## src/rtl/multiplier_sequencer.sv

```systemverilog
// Sequential signed shift-add multiplier (Booth-style final subtract).
// Owns the A/B/X registers and issues the Add, Sub and Clr_Ld strobes,
// consuming one multiplier bit per ADD/SHF pair.
module multiplier_sequencer #(
  parameter int WIDTH = 8
) (
  input  logic             Clk,
  input  logic             Reset,
  input  logic             Run,
  input  logic             ClearA_LoadB,
  input  logic [WIDTH-1:0] SW,
  output logic [WIDTH-1:0] Aval,
  output logic [WIDTH-1:0] Bval,
  output logic             X,
  output logic             Add,
  output logic             Sub,
  output logic             Clr_Ld,
  output logic             Done
);

  localparam int CW = (WIDTH > 1) ? $clog2(WIDTH) : 1;
  localparam logic [CW-1:0] LAST_BIT = CW'(WIDTH - 1);
  localparam logic [CW-1:0] BIT_ONE  = CW'(1);
  localparam logic [CW-1:0] BIT_ZERO = CW'(0);
  localparam logic [WIDTH:0] SUM_ONE = (WIDTH + 1)'(1);

  typedef enum logic [2:0] {
    ST_IDLE = 3'd0,
    ST_CLR  = 3'd1,
    ST_ADD  = 3'd2,
    ST_SHF  = 3'd3,
    ST_DONE = 3'd4
  } state_t;

  state_t            r_state;
  state_t            w_next_state;
  logic [CW-1:0]     r_bit;
  logic [WIDTH-1:0]  r_a;
  logic [WIDTH-1:0]  r_b;
  logic              r_x;

  logic              w_add;
  logic              w_sub;
  logic              w_clr;
  logic              w_done;
  logic [WIDTH:0]    w_s_ext;
  logic [WIDTH:0]    w_operand;
  logic [WIDTH:0]    w_sum;

  // State register and bit counter (counter advances after every shift).
  always_ff @(posedge Clk or negedge Reset) begin
    if (!Reset) begin
      r_state <= ST_IDLE;
      r_bit   <= BIT_ZERO;
    end else begin
      r_state <= w_next_state;
      if (r_state == ST_CLR) begin
        r_bit <= BIT_ZERO;
      end else if (r_state == ST_SHF) begin
        r_bit <= r_bit + BIT_ONE;
      end else begin
        r_bit <= r_bit;
      end
    end
  end

  // Next-state logic: CLR, then ADD/SHF pairs per bit, then DONE until Run drops.
  always_comb begin
    w_next_state = r_state;
    case (r_state)
      ST_IDLE: begin
        if (Run) begin
          w_next_state = ST_CLR;
        end else begin
          w_next_state = ST_IDLE;
        end
      end
      ST_CLR:  w_next_state = ST_ADD;
      ST_ADD:  w_next_state = ST_SHF;
      ST_SHF: begin
        if (r_bit == LAST_BIT) begin
          w_next_state = ST_DONE;
        end else begin
          w_next_state = ST_ADD;
        end
      end
      ST_DONE: begin
        if (!Run) begin
          w_next_state = ST_IDLE;
        end else begin
          w_next_state = ST_DONE;
        end
      end
      default: w_next_state = ST_IDLE;
    endcase
  end

  // Strobe decode from registered state only; the sign bit of B selects Sub on the last bit.
  always_comb begin
    w_add  = 1'b0;
    w_sub  = 1'b0;
    w_clr  = 1'b0;
    w_done = 1'b0;
    case (r_state)
      ST_CLR:  w_clr = 1'b1;
      ST_ADD: begin
        if (r_b[0] && (r_bit == LAST_BIT)) begin
          w_sub = 1'b1;
        end else if (r_b[0]) begin
          w_add = 1'b1;
        end else begin
          w_add = 1'b0;
        end
      end
      ST_DONE: w_done = 1'b1;
      default: w_done = 1'b0;
    endcase
  end

  // Sign-extended sum of A and +/-S; the carry out of the top bit is dropped.
  always_comb begin
    w_s_ext = {SW[WIDTH-1], SW};
    if (w_sub) begin
      w_operand = ~w_s_ext + SUM_ONE;
    end else begin
      w_operand = w_s_ext;
    end
    w_sum = {r_a[WIDTH-1], r_a} + w_operand;
  end

  // A/B/X datapath: load/clear in IDLE, clear in CLR, accumulate, arithmetic shift.
  always_ff @(posedge Clk or negedge Reset) begin
    if (!Reset) begin
      r_a <= '0;
      r_b <= '0;
      r_x <= 1'b0;
    end else begin
      case (r_state)
        ST_IDLE: begin
          if (ClearA_LoadB) begin
            r_a <= '0;
            r_x <= 1'b0;
            r_b <= SW;
          end else begin
            r_a <= r_a;
            r_x <= r_x;
            r_b <= r_b;
          end
        end
        ST_CLR: begin
          r_a <= '0;
          r_x <= 1'b0;
        end
        ST_ADD: begin
          if (w_add || w_sub) begin
            {r_x, r_a} <= w_sum;
          end else begin
            r_a <= r_a;
            r_x <= r_x;
          end
        end
        ST_SHF: begin
          r_a <= {r_x, r_a[WIDTH-1:1]};
          r_b <= {r_a[0], r_b[WIDTH-1:1]};
        end
        default: begin
          r_a <= r_a;
          r_b <= r_b;
          r_x <= r_x;
        end
      endcase
    end
  end

  assign Aval   = r_a;
  assign Bval   = r_b;
  assign X      = r_x;
  assign Add    = w_add;
  assign Sub    = w_sub;
  assign Clr_Ld = w_clr;
  assign Done   = w_done;

endmodule

```

## config.mk

```make
export PLATFORM = asap7
export DESIGN_NAME = multiplier_sequencer
export DESIGN_NICKNAME = d
export VERILOG_FILES = /design/src/rtl/multiplier_sequencer.sv
export SDC_FILE = /design/constraint.sdc
export NUM_CORES = 1
export LEC_CHECK = 0
export BUFFER_PORTS_ARGS = -buffer_cell BUFx2_ASAP7_75t_R
export CORE_AREA = 2.5 2.5 10.8 11
export CORNER = BC
export CTS_CLUSTER_SIZE = 30
export DETAILED_ROUTE_END_ITERATION = 10
export DIE_AREA = 0 0 13.3 13.5
export PLACE_DENSITY_LB_ADDON = 0.1
export SYNTH_ARGS = -nofsm -noshare
export SYNTH_HDL_FRONTEND = slang
export SYNTH_SLANG_ARGS = --single-unit
```

## constraint.sdc

```tcl
# times in ps, capacitances in fF
create_clock -name Clk -period 440 [get_ports Clk]
set_clock_uncertainty 10 [all_clocks]
set_input_delay 66 -clock Clk [delete_from_list [all_inputs] [get_ports Clk]]
set_output_delay 66 -clock Clk [all_outputs]
set_load 1 [all_outputs]
```

=== Yosys cells after proc, flatten, opt, wreduce, memory -nomap -nowiden ===
Cells that the tools add are included.

* $add $sub $neg: 3
* Eq/ne operators: 7
* Mux-type cells: 22
* Bitwise logic cells: 1
* Reduce and logical (&&, ||, !) cells: 10

{| class="wikitable"
|+ Operators with widths
! cell !! number
|-
| $pmux W8 S4 || 1
|-
| $mux W8 || 3
|-
| $pmux W8 S2 || 1
|-
| $pmux W3 S5 || 1
|-
| $mux W3 || 4
|-
| $mux W1 || 10
|-
| $add A9 B1 Y9 const B || 1
|-
| $add A9 B9 Y9 || 1
|-
| $mux W9 || 1
|-
| $not A9 Y9 || 1
|-
| $eq A3 B2 Y1 const B || 2
|-
| $eq A3 B3 Y1 const B || 2
|-
| $reduce_and A3 Y1 || 2
|-
| $ne A2 B2 Y1 const B || 2
|-
| $reduce_bool A2 Y1 || 2
|-
| $reduce_bool A4 Y1 || 1
|-
| $add A3 B1 Y3 const B || 1
|-
| $eq A3 B1 Y1 const B || 1
|-
| $logic_not A3 Y1 || 1
|-
| $pmux W1 S3 || 1
|-
| $reduce_bool A3 Y1 || 1
|-
| $reduce_and A2 Y1 || 1
|-
| $logic_and A1 B1 Y1 || 1
|-
| $logic_or A1 B1 Y1 || 1
|}

* Bits in registers: 23
* Input bits: 12
* Word-level logic and storage cells: 48

=== Logic depth before layout (Yosys ltp) ===
Gate-level depths: netlist (run 1).

* Depth in word-level cells: 8
* Mapped depth: 16

=== Worst setup path after synthesis (run 1) ===
OpenSTA, ideal clock, no wires.

* Kind: reg2reg
* Start: register r_bit[1]
* End: register r_x (netlist: X)
* Setup time: 5.7 ps
* Arrival time: 388.0 ps
* Path slack: 36.3 ps
* Cell stages (with the launch flop): 17
* Clock period less this slack: 403.7 ps
* Cell sequence: DFFASRHQNx1 BUFx6f OR3x2 OR3x2 INVx6 NAND2x1 XNOR2x2 FAx1 OR2x2 OR5x1 OA21x2 AO221x1 AO221x1 OA211x2 AO21x1 OA22x2 AO32x1

* Longest elaborated chain between the ends: 8

{| class="wikitable"
|+ Ends and longest elaborated chain
! element !! line !! text
|-
| start: declaration || 37 || <nowiki>logic [CW-1:0] r_bit;</nowiki>
|-
| start signal: assignment || 60 || <nowiki>r_bit <= r_bit + BIT_ONE;</nowiki>
|-
| start signal: assignment || 62 || <nowiki>r_bit <= r_bit;</nowiki>
|-
| $eq A3 B3 Y1 (*) || 107 || <nowiki>if (r_b[0] && (r_bit == LAST_BIT)) begin</nowiki>
|-
| $logic_and A1 B1 Y1 (*) || 107 ||
|-
| $mux W1 (*) || 107 ||
|-
| $mux W1 (*) || 104 || <nowiki>case (r_state)</nowiki>
|-
| via Sub || 16 || <nowiki>output logic Sub,</nowiki>
|-
| $mux W9 || 123 || <nowiki>if (w_sub) begin</nowiki>
|-
| $add A9 B9 Y9 || 128 || <nowiki>w_sum = {r_a[WIDTH-1], r_a} + w_operand;</nowiki>
|-
| $mux W1 || 155 || <nowiki>if (w_add || w_sub) begin</nowiki>
|-
| $pmux W1 S3 || 138 || <nowiki>case (r_state)</nowiki>
|-
| end signal: assignment || 146 || <nowiki>r_x <= r_x;</nowiki>
|-
| end signal: assignment || 156 || <nowiki>{r_x, r_a} <= w_sum;</nowiki>
|-
| end signal: assignment || 159 || <nowiki>r_x <= r_x;</nowiki>
|-
| end: declaration || 40 || <nowiki>logic r_x;</nowiki>
|}

Mark *: on every way through the listed nets, which the timed path passes. The rest lies on a longest branch. The select of a mux whose other input is x is not followed.
A chain may end at the register's enable or synchronous reset.

=== Worst setup path after layout (run 1) ===
* Start: register r_bit[2]
* End: register r_x (netlist: X)

* Longest elaborated chain between the ends: 8

{| class="wikitable"
|+ Ends and longest elaborated chain
! element !! line
|-
| $eq A3 B3 Y1 (*) || 107
|-
| $logic_and A1 B1 Y1 (*) || 107
|-
| $mux W1 || 107
|-
| $mux W1 || 104
|-
| $mux W9 || 123
|-
| $add A9 B9 Y9 || 128
|-
| $mux W1 || 155
|-
| $pmux W1 S3 || 138
|}

Every way passes the cells marked *; elsewhere a longest branch is shown, timed or not. The select of a mux whose other input is x is not followed.

==> impl.org, run 1 <==
** Drt
- Remaining antenna violation count :: 0
- Number of iterations in the first detailed-routing pass :: 3
- Vias per cell :: about 7.2
- After detailed routing, the wire length on M2 is a little over 300 um.
- Final routed wire length divided by cell count :: roughly 2.2 um
- The highest layer touched by signal routing is M5.
- Summed over all nets, wire length on M3 after detailed routing comes to about 380 um.
- Total via count in the routed design :: about 2600
- DRC marker count from the first detailed-route iteration :: 90
- For this run, design rule violations remaining after detail routing come to 0.
- For this block, the routed nets add up to between 700 and 800 um of wire.
- Routed wire length on M4 :: between 70 and 80 um

** GRT
- Wire length of the first global-routing pass :: about 1200 um
- For this run, the total global-route usage over all layers was measured as 0.0511.
- The number of global-route vias before repair is roughly 2400.
- Total overflow reported by the global router :: 0
- Entering global routing, the biggest net connects 24 pins.

** CTS
- Number of CTS-inserted buffers :: 3
- Counting every sink on the clock net gives 23.
- The clock passes through at most 2 buffers.
- TritonCTS built the clock tree.
- Once the clock tree was built, the resizer swapped 0 gates to a different size.
- Clock-pin slew was measured on the worst setup and hold paths at around 36 ps.
- CTS built an H-tree with a depth of 1.
- The later pin in the worst-skew pair is clocked with a latency of 39 ps.
- The number of hold buffers added after CTS was 0.
- Clock tree synthesis selected as its root buffer the cell BUFx2.
- After clock tree synthesis, the setup repair step added 0 buffers.

** Critical path
- CP arrival :: between 400 and 500 ps
- Setup slack on the worst reg-to-reg path comes out at 32 ps.
- Critical path endpoint category :: flop
- For the worst flop-to-flop path, the logic depth is 15.
- The critical path is of the reg -> reg type.
- In this run the worst path has a maximum fanout of 9.
- Critical path startpoint :: r_bit[2]
- In this run the critical register-to-register path is captured at X.
- Required @ worst endpoint :: approximately 470 ps
- Critical R2R Launch :: r_bit[2]
- Setup crit start kind :: flop

** Synth
- In the synthesized netlist the async set-or-reset flop fraction comes to 1.00.
- Synth unique cells :: 46
- Cell taking the most area after synthesis :: DFFASRHQNx1
- By area the synthesized netlist is led by DFFASRHQNx1 (26%), XNOR2x2 (5.8%), AOI21x1 (5.2%).
- Cell area after synthesis :: about 33 um2
- Number of synthesis warnings :: 1
- After synthesis, the mean cell area works out to approximately 0.13 um2.
- Fraction of synthesized cell area taken by the top area cell type :: 0.261
- In the synthesized netlist, the number of instances is between 200 and 300.
- FF+latch count, synth :: 23
- Predominant post-synthesis flop cell :: DFFASRHQNx1
- Part of the Yosys area used for sequential elements :: 0.261

** Power and ir drop
- For this design the static power due to leakage is 20.8 nW.
- Power density of the placed cells :: 21400 nW/um2
- IR analysis of the VDD net gives a maximum drop of 4.22 mV.

** Die
- The die covers ~180 um2.
- Overall die height :: 13.5 um
- From left edge to right edge, the die measures between 10 and 15 um.
- # rows :: 30
- For this design the top-level I/O count stands at 33.
- The initial utilization of the core area, before any placement, comes to 0.499.
- The core region is 66.9 um2.

** Cells and area
- Final #Nets :: roughly 320
- Once layout is complete, the cells apart from fillers number 362.
- Synthesis-to-finish area growth :: 13.4%
- Final standard cell utilization of the core :: 0.566
- Of the cells placed in the final design, the portion with a size suffix greater than 1 is 0.427.
- Number of antenna cells inserted :: 0

** STA
- After layout, the minimum clock period comes to a little over 400 ps.
- Final hold vios :: 0
- The max-slew violation count came to 0.
- In the finished design, the share of the clock period the worst path needs comes to 0.927.
- At the pin with the least slew margin, the transition time is about 100 ps.
- Setup violations remaining at the end of the flow were counted as 0.
- Setup repair after global routing left no endpoint under its margin.
- In this run the tightest slew margin relative to its limit is 0.672.
- F_max :: roughly 2500 MHz
- Hold slack final :: between 15 and 20 ps
- In the post-route analysis, the smallest setup slack over all paths is between 30 and 40 ps.
- Fin Setup TNS :: 0 ps

** Min path
- Hold Path Class :: in -> async

** Outcome
- Result of the run :: completed

** Placement
- # port buffers :: 32
- Dpl ws :: 36.7 ps
- Once detailed placement completed, the half-perimeter wirelength came to ~600 um.
- At the end of routability-driven placement, the weighted congestion stood at about 0.54.
- The number of placed instances, taps included, is 358.

** Flow run
- Across the run, the number of max-cap violations was 0.
[cells in the final DEF, fill, tap and decap left out, drive strengths merged, types with 3 or more instances in the layout]
master,n
AND2,9
AND3,9
AND4,11
AO21,10
AO211,6
AO221,7
AO32,4
AOI21,15
BUF,42
DFFASRHQN,23
INV,29
MAJ,3
NAND2,16
NOR2,8
NOR3,3
OA21,14
OA211,13
OR2,14
OR3,7
OR4,3
OR5,3
TIEHI,23
XNOR2,13
XOR2,3
[cell type report]
class	count	area, um2
tie	23	1.01
multi-input combinational	185	21.8
fill	405	29.0
tap	60	1.75
sequential	23	8.72
clock buffer	4	0.452
timing repair buffer	38	2.86
inverter	29	1.34
[layer usage]
layer  global-route usage  vias to the layer above
M2                  0.115                     1503
M3                  0.103                      116
M5                0.00927                        0
M6                      0                        0
M1                      -                      983
M7                      0                        -
M4                 0.0188                       19
[registers in the layout, summed over array words and instances (netlist names)]
register / count
X: 1
r_state: 3
Aval: 8
r_bit: 3
Bval: 8
[synth_stat cells, types with 4 or more instances]
| master | number |
|---|---|
| AND2x2 | 9 |
| AND3x1 | 9 |
| AND4x1 | 7 |
| AND4x2 | 4 |
| AO211x2 | 6 |
| AO21x1 | 10 |
| AO221x1 | 7 |
| AO32x1 | 4 |
| AOI21x1 | 15 |
| BUFx2 | 8 |
| DFFASRHQNx1 | 23 |
| INVx1 | 28 |
| NAND2x1 | 15 |
| NOR2x1 | 8 |
| OA211x2 | 13 |
| OA21x2 | 14 |
| OR2x2 | 12 |
| OR3x1 | 5 |
| XNOR2x2 | 12 |
[cell families (layout without fill, tap and decap cells)]
logic type               after synthesis  count (layout)  share of synthesized area
buffers and inverters                 44              71                     0.0864
adder cells (fa/ha/maj)                4               4                     0.0179
flip-flops                            23              23                      0.261
AND/OR/NAND/NOR                       84              84                      0.244
other                                  1              23                    0.00131
AO/OA/AOI/OAI                         81              81                      0.313
XOR/XNOR                              16              16                     0.0773
[power breakdown]
part / total, W / switching (W) / internal [W]
Clock: 0.0000534 / 0.0000285 / 0.0000249
Combinational: 0.000568 / 0.000277 / 0.000291
Sequential: 0.000191 / 0.0000516 / 0.000139
[metrics by stage]
step	total power (W)	instance area, um2
after floorplan	0.000682	34.4
after global placement	0.000760	37.4
after detailed placement	0.000763	37.4
after CTS	0.000814	37.9
after global routing	0.000844	37.9
final	0.000812	37.9
[critical path: stages (launching register included)]
cell and delay (ps):
DFFASRHQNx1 59, OR3x2 36, OR3x2 34, INVx6 11, NAND2x1 11, XNOR2x2 25, FAx1 20, OR2x2 22
OR5x1 32, OA21x2 14, AO221x1 22, AO221x1 20, OA211x2 31, AO21x1 16, OA22x2 18, AO32x1 23
[how the worst max path moves through the flow]
stage | cells after the start | endpoint | slack (ps)
floorplan | 16 | X | 36
global placement | 15 | X | 41
detailed placement | 15 | X | 37
CTS | 15 | X | 34
global route | 15 | X | 24
finish | 15 | X | 32
No activity file was read; power rests on OpenSTA's default activity.
==> inputs of run 2 (changes only) <==
Settings changed: MAX_ROUTING_LAYER set to M5.
==> run 2 against run 1 <==
Net effect:
- largest power group unchanged
- register-to-register slack about the same
- sequential share of layout area up 0.14 points
- clock power down 25%
- highest routed layer unchanged
==> impl.org, run 2 (synthesis results as in run 1) <==
** Outcome
- Result of the run :: completed

** Flow run
- Count of maximum capacitance violations :: 0 (unchanged)

** Critical path
- By startpoint and endpoint, the worst setup path is classified as reg -> reg.
- Setup crit start kind :: flop
- Required @ worst endpoint :: 470 ps (+2 ps)
- The worst setup path is captured at a flop.
- The worst endpoint data arrival time came to 439 ps (+3 ps).
- Worst-path maximum fanout :: 9 (unchanged)
- CP peak stage delay :: 59 ps (about the same)
- Critical Path, Cell by Cell :: OR3x2 -> OR3x2 -> INVx6 -> NAND2x1 -> XNOR2x2 -> FAx1 -> OR2x2 -> OR5x1 -> OA21x2 -> AO221x1 -> AO221x1 -> OA211x2 -> AO21x1 -> OA22x2 -> AO32x1
- Cell with the largest stage delay on the worst path :: DFFASRHQNx1

** Drt
- The number of detailed-route iterations in the first pass is 4 (+1).
- Count of unresolved DRC violations after routing :: 0 (unchanged)
- Detailed Route WL :: 750 um (-4.5%)
- Vias per cell :: 7.16 (-1.1%)
- The final routed wire length divided by cell count came to 2.08 um (-4.2%).
- Total via count in the routed design :: 2585 (-1.4%)
- The starting DRC count in detailed routing is 97 (+7.8%).
- The post-detailed-route count of antenna-violating nets is 0 (unchanged).

** Die
- # rows :: 30 (unchanged)
- The die outline width came to 13.3 um (unchanged).
- Die area :: 180 um2 (unchanged)
- Overall die height :: 13.5 um (unchanged)
- The effective utilization at floorplan came to 0.499 (unchanged).
- The count of boundary I/O pins came to 33 (unchanged).
- The placeable core area is 66.9 um2 (unchanged).

** STA
- The worst-margin pin slew is 101 ps (-4.43 ps).
- The final period utilization was 0.929 (+0.00193).
- Final setup violation count :: 0 (unchanged)
- The max-slew violation count came to 0 (unchanged).
- The fmax was 2450 MHz (-0.21%).
- The final-layout setup total negative slack was 0 ps (unchanged).
- The hold slack is 22.8 ps (+3.08 ps).
- Worst-case headroom to the max-slew limit :: 0.686 (+0.0139)
- Setup repair after global routing left no endpoint under its margin.
- The final critical path time including I/O delays and setup came to 409 ps (+0.849 ps).
- Final hold vios :: 0 (unchanged)

** GRT
- Number of global-route vias before repair :: 2245 (-4.5%)
- Total overflow reported by the global router :: 0 (unchanged)
- Largest net degree at the start of global routing :: 24 (unchanged)
- The global router's overall resource usage is 0.0644 (+0.0132).
- Wire length of the first global-routing pass :: 1170 um (-2.4%)

** Cells and area
- The fraction of final layout cells with drive strength greater than 1 came to 0.425 (-0.00190).
- Most frequent standard cell in the layout excluding fill and tap cells :: BUFx2
- The number of diodes came to 0 (unchanged).
- Final standard cell utilization of the core :: 0.563 (-0.00349)
- Leading cell types in the layout, fill and taps excluded :: BUFx2 (35), INVx1 (28), DFFASRHQNx1 (23), TIEHIx1 (23)
- Final #Nets :: 315 (-0.32%)
- Synthesis-to-finish area growth :: 12.7%

** CTS
- Clock tree synthesis selected as its root buffer the cell BUFx2.
- The H-tree level count was 1 (unchanged).
- The clock sink count was 23 (unchanged).
- PostCTS Resize Cnt :: 0 (unchanged)
- CTS tree :: done
- The clock latency reported for the late side of the worst-skew pair is 39 ps (about the same).
- The number of buffers added for setup after CTS came to 0 (unchanged).
- The number of clock buffers inserted by TritonCTS came to 3 (unchanged).
- Number of buffers added to fix hold violations after cts :: 0 (unchanged)
- The buffer depth of the longest clock path is 2 (unchanged).
- Clock-pin slew of the registers on the worst-case setup and hold paths :: 34 ps (-2 ps)

** Power and ir drop
- Part of the total power dissipated in the clock network :: 0.051 (-0.015)
- The power spent charging and discharging nets was 0.000355 W (-0.69%).
- The total power draw is 0.000793 W (-2.3%).
- The leakage dissipation came to 20.6 nW (-1.1%).
- The peak supply drop was 3.70 mV (-12%).
- The internal power consumption was 0.000439 W (-3.5%).
- The relative contribution of sequential cells to total power was 0.242 (+0.007).
- The switching share of power was 0.447 (+0.00716).
- The power density over the cells came to 21100 nW/um2 (-1.7%).
- Combinational Power Share :: 0.707 (+0.008)

** Placement
- # port buffers :: 32 (unchanged)
- The sum of net half-perimeters after detailed placement came to 582 um (-4.3%).
- Final estimated routing congestion in global placement :: 0.598 (+10%)

** Min path
- Hold Path Class :: in -> async
## run 2: cell types whose count changed in the layout (fill, tap and decap cells not counted), sizes merged
cell / change
BUF: -2
INV: +1
## run 2: cell type report
cell class	count	area, um2
fillers	403	29.3
multi-input cells	185	21.8
flip-flops and latches	23	8.72
repair buffers	37	2.77
well taps	60	1.75
inverters	29	1.34
tie cells	23	1.01
clock buffers	3	0.219
clock inverters	1	0.0875
## run 2: per-layer routing
| metal | wire (um) | up-vias | share of wire | global-route usage |
|---|---|---|---|---|
| M7 | 0 | - | 0 | - |
| M6 | 0 | 0 | 0 | - |
| M5 | 14 | 0 | 0.019 | 0.00950 |
| M4 | 75 | 17 | 0.10 | 0.0201 |
| M3 | 354 | 133 | 0.47 | 0.0970 |
| M2 | 305 | 1454 | 0.41 | 0.112 |
| M1 | - | 981 | - | - |
## run 2: worst max-delay path, delay by kind of cell (launching register included)
family                   cells  cell delay, ps
adder cells (fa/ha/maj)      1              20
flip-flops                   1              59
AND/OR/NAND/NOR              5             137
XOR/XNOR                     1              25
buffers and inverters        1              11
AO/OA/AOI/OAI                7             145
## run 2: final timing paths
path	from	end	cells past startpoint	slack, ps
worst min-delay path	Reset	Bval[5]	1	23
worst max register to register	r_bit[2]	X	15	31
worst min register to register	Bval[7]	Bval[7]	1	33
min in group Clk	Run	r_state[2]	2	26
worst max-delay path	r_bit[2]	X	15	31
max in group asynchronous	Reset	r_state[1]	1	377
## run 2: power by group through the flow
stage	registers (W)	logic (W)	clock network (W)
2_1_floorplan	0.000176	0.000506	0
3_3_place_gp	0.000195	0.000560	0
3_5_place_dp	0.000195	0.000561	0
4_1_cts	0.000192	0.000563	0.0000406
5_1_grt	0.000195	0.000587	0.0000426
6_report	0.000192	0.000561	0.0000402
## run 2: per-stage QoR
| step | worst slack (ps) | cells | instance area [um2] |
|---|---|---|---|
| 2_1_floorplan | 36.3 | 275 | 34.4 |
| 3_3_place_gp | 39.1 | 357 | 37.3 |
| 3_5_place_dp | 35.9 | 357 | 37.3 |
| 4_1_cts | 32.9 | 361 | 37.6 |
| 5_1_grt | 21.5 | 361 | 37.6 |
| 6_report | 31.3 | 361 | 37.6 |
==> inputs of run 3 (changes only) <==
Settings changed: RECOVER_POWER set to 25, REMOVE_ABC_BUFFERS set to 1, SLEW_MARGIN set to 20.
==> run 3 against run 2 <==
Net effect:
- combinational power barely moved
- global-route usage rose by 0.18 points
- maximum frequency rose by 0.34%
- register-to-register slack barely moved
- highest routed layer unchanged
==> impl.org, run 3 (synthesis results as in run 1) <==
** Drt
- Detailed Route WL :: 763 um (+1.7%)
- Routed wire length on M4 :: 57 um (-24%)
- The remaining routing DRC violations was 0 (unchanged).
- The M3 wire length was 379 um (+7.1%).
- The via count normalized by instance count was 7.00 (-2.3%).
- The total via count in the routed design was 2533 (-2.0%).
- The post-detailed-route count of antenna-violating nets came to 0 (unchanged).
- The starting DRC count in detailed routing is 107 (+10%).
- Number of iterations in the first detailed-routing pass :: 4 (unchanged)
- Sum of routed wire segments on M2 :: 308 um (+0.98%)
- The final routed wire length divided by cell count came to 2.11 um (+1.5%).

** Outcome
- The run finished with clean final reports.

** Die
- The die area was 180 um2 (unchanged).
- Horizontal die dimension :: 13.3 um (unchanged)
- The count of boundary I/O pins was 33 (unchanged).
- # rows :: 30 (unchanged)
- Std-Cell Core Area :: 66.9 um2 (unchanged)
- The effective utilization at floorplan is 0.499 (unchanged).
- Overall die height :: 13.5 um (unchanged)

** STA
- The final period utilization came to 0.926 (-0.00320).
- The count of final hold-check violations was 0 (unchanged).
- Worst-case headroom to the max-slew limit :: 0.752 (+0.0662)
- Final min period :: 407 ps (-1.41 ps)
- The setup violation total in the final timing report came to 0 (unchanged).
- Max-slew violation count :: 0 (unchanged)
- Hold slack final :: 20.8 ps (-2.04 ps)
- The final-layout setup total negative slack is 0 ps (unchanged).
- Slew at the pin closest to its max-slew limit :: 79.4 ps (-21.2 ps)
- Minimum setup slack in the final design :: 32.7 ps (+1.41 ps)
- Unrepaired setup endpoints after global routing :: false
- The fmax came to 2460 MHz (+0.34%).

** Cells and area
- The count of nets after finishing came to 316 (+0.32%).
- Post-Layout Inst Area :: 37.7 um2 (+0.23%)
- Number of antenna cells inserted :: 0 (unchanged)
- The library cells used most frequently in the layout, excluding fill and tap cells, are BUFx2 (35), INVx1 (28), DFFASRHQNx1 (23), TIEHIx1 (23).
- Most frequent standard cell in the layout excluding fill and tap cells :: BUFx2
- The layout filler cell count was 398 (-1.2%).
- Total area of sequential cells :: 8.72 um2 (unchanged)
- The fraction of final layout cells with drive strength greater than 1 is 0.427 (+0.00190).
- The combined area of the multi-input logic cells is 21.8 um2 (unchanged).
- Compared with the post-synthesis result, the final layout area differs by 13.0%.

** Power and ir drop
- Lkg Pwr :: 20.7 nW (+0.35%)
- The total power draw is 0.000797 W (+0.42%).
- The peak supply drop was 3.76 mV (+1.4%).
- Internal power :: 0.000440 W (+0.37%)
- Proportion of power drawn by flip-flops and latches :: 0.241 (about the same)
- The combinational cell fraction of total power was 0.708 (about the same).
- The power density over the cells was 21100 nW/um2 (+0.19%).
- Part of the total power dissipated in the clock network :: 0.051 (about the same)
- Switching power share of the total :: 0.447 (about the same)
- The power spent charging and discharging nets was 0.000356 W (+0.48%).

** CTS
- TritonCTS built the clock tree.
- CTS H-tree depth :: 1 (unchanged)
- The cell sitting at the root of the clock tree is a BUFx2.
- Clock-pin slew of the registers on the worst-case setup and hold paths :: 36 ps (+2 ps)
- Number of CTS-inserted buffers :: 3 (unchanged)
- The hold buffer count at CTS was 0 (unchanged).
- Clock Tree Buf Depth :: 2 (unchanged)
- PostCTS Resize Cnt :: 0 (unchanged)
- The number of buffers added for setup after CTS is 0 (unchanged).
- Clock latency of the later-clocked register in the worst-skew pair :: 39 ps (about the same)
- The clock sink count came to 23 (unchanged).

** Placement
- The cell area after placement came to 37.4 um2 (+0.23%).
- The global placement routability congestion was 0.586 (-2.1%).
- The placement-stage worst setup slack came to 35.8 ps (-0.113 ps).
- The number of I/O port buffers is 32 (unchanged).
- DP Wirelength :: 588 um (+1.1%)

** Min path
- The tightest min-delay check is of the in -> async type.

** GRT
- The leftover overflow at the end of global routing was 0 (unchanged).
- The largest net degree at the start of global routing was 24 (unchanged).
- Global Route Usage Sum :: 0.0661 (+0.00177)
- The number of global-route vias before repair came to 2247 (+0.089%).
- The first-pass GRT wire length was 1190 um (+1.5%).

** Critical path
- STA classifies the critical path startpoint as a flop.
- The peak fanout along the critical path came to 9 (unchanged).
- Critical path endpoint category :: flop
- The critical path data required time came to 459 ps (-11 ps).
- CP arrival :: 427 ps (-12 ps)
- The worst setup path is of the reg -> reg kind.

** Flow run
- The count of maximum capacitance violations was 0 (unchanged).
==> run 3: cell types whose count changed in the layout (fill, tap and decap cells not counted), sizes merged <==
cell	change
BUF	+1
==> run 3: worst paths after layout <==
check                      slack (ps)  cells after the start          to  startpoint
max                                33                     15           X    r_bit[2]
min in group Clk                   26                      2  r_state[2]         Run
min reg2reg                        33                      1     Bval[6]     Bval[6]
max in group asynchronous         377                      1     Aval[4]       Reset
min                                21                      1     Bval[4]       Reset
max reg2reg                        33                     15           X    r_bit[2]
==> run 3: metal layers <==
layer  up-vias  part of all wire  GRT usage
M1         982                 -          -
M6           0                 0          -
M5           0             0.022    0.00905
M2        1419              0.40      0.114
M7           -                 0          -
M3         113              0.50      0.104
M4          19             0.075     0.0166
==> run 3: area by class of cell <==
type,instances,share of cell area
clock inverters,1,0.00232
flip-flops and latches,23,0.231
inverters,29,0.0355
clock buffers,3,0.00580
multi-input cells,185,0.577
tie cells,23,0.0267
well taps,60,0.0464
repair buffers,38,0.0757
==> run 3: per-stage QoR <==
stage	instances	utilization
after floorplan	260	-
after CTS	362	0.564
after detailed placement	358	0.559
after global placement	358	0.559
final	362	0.564
after global routing	362	0.564
==> run 3: critical path: stages, from the launching register on <==
cell         delay, ps
DFFASRHQNx1         60
OR3x2               36
OR3x2               35
INVx6               12
NAND2x1             10
XNOR2x2             25
FAx1                19
OR2x2               22
OR5x1               32
OA21x2              14
AO221x1             22
AO221x1             20
OA211x2             31
NOR3x1              10
OA22x2              17
AO32x1              17
==> run 3: power by group through the flow <==
stage | Clock [W] | Combinational [W] | Sequential [W]
finish | 0.0000405 | 0.000564 | 0.000192
detailed placement | 0 | 0.000567 | 0.000194
global route | 0.0000443 | 0.000591 | 0.000196
CTS | 0.0000412 | 0.000568 | 0.000192
global placement | 0 | 0.000565 | 0.000194
floorplan | 0 | 0.000455 | 0.000196
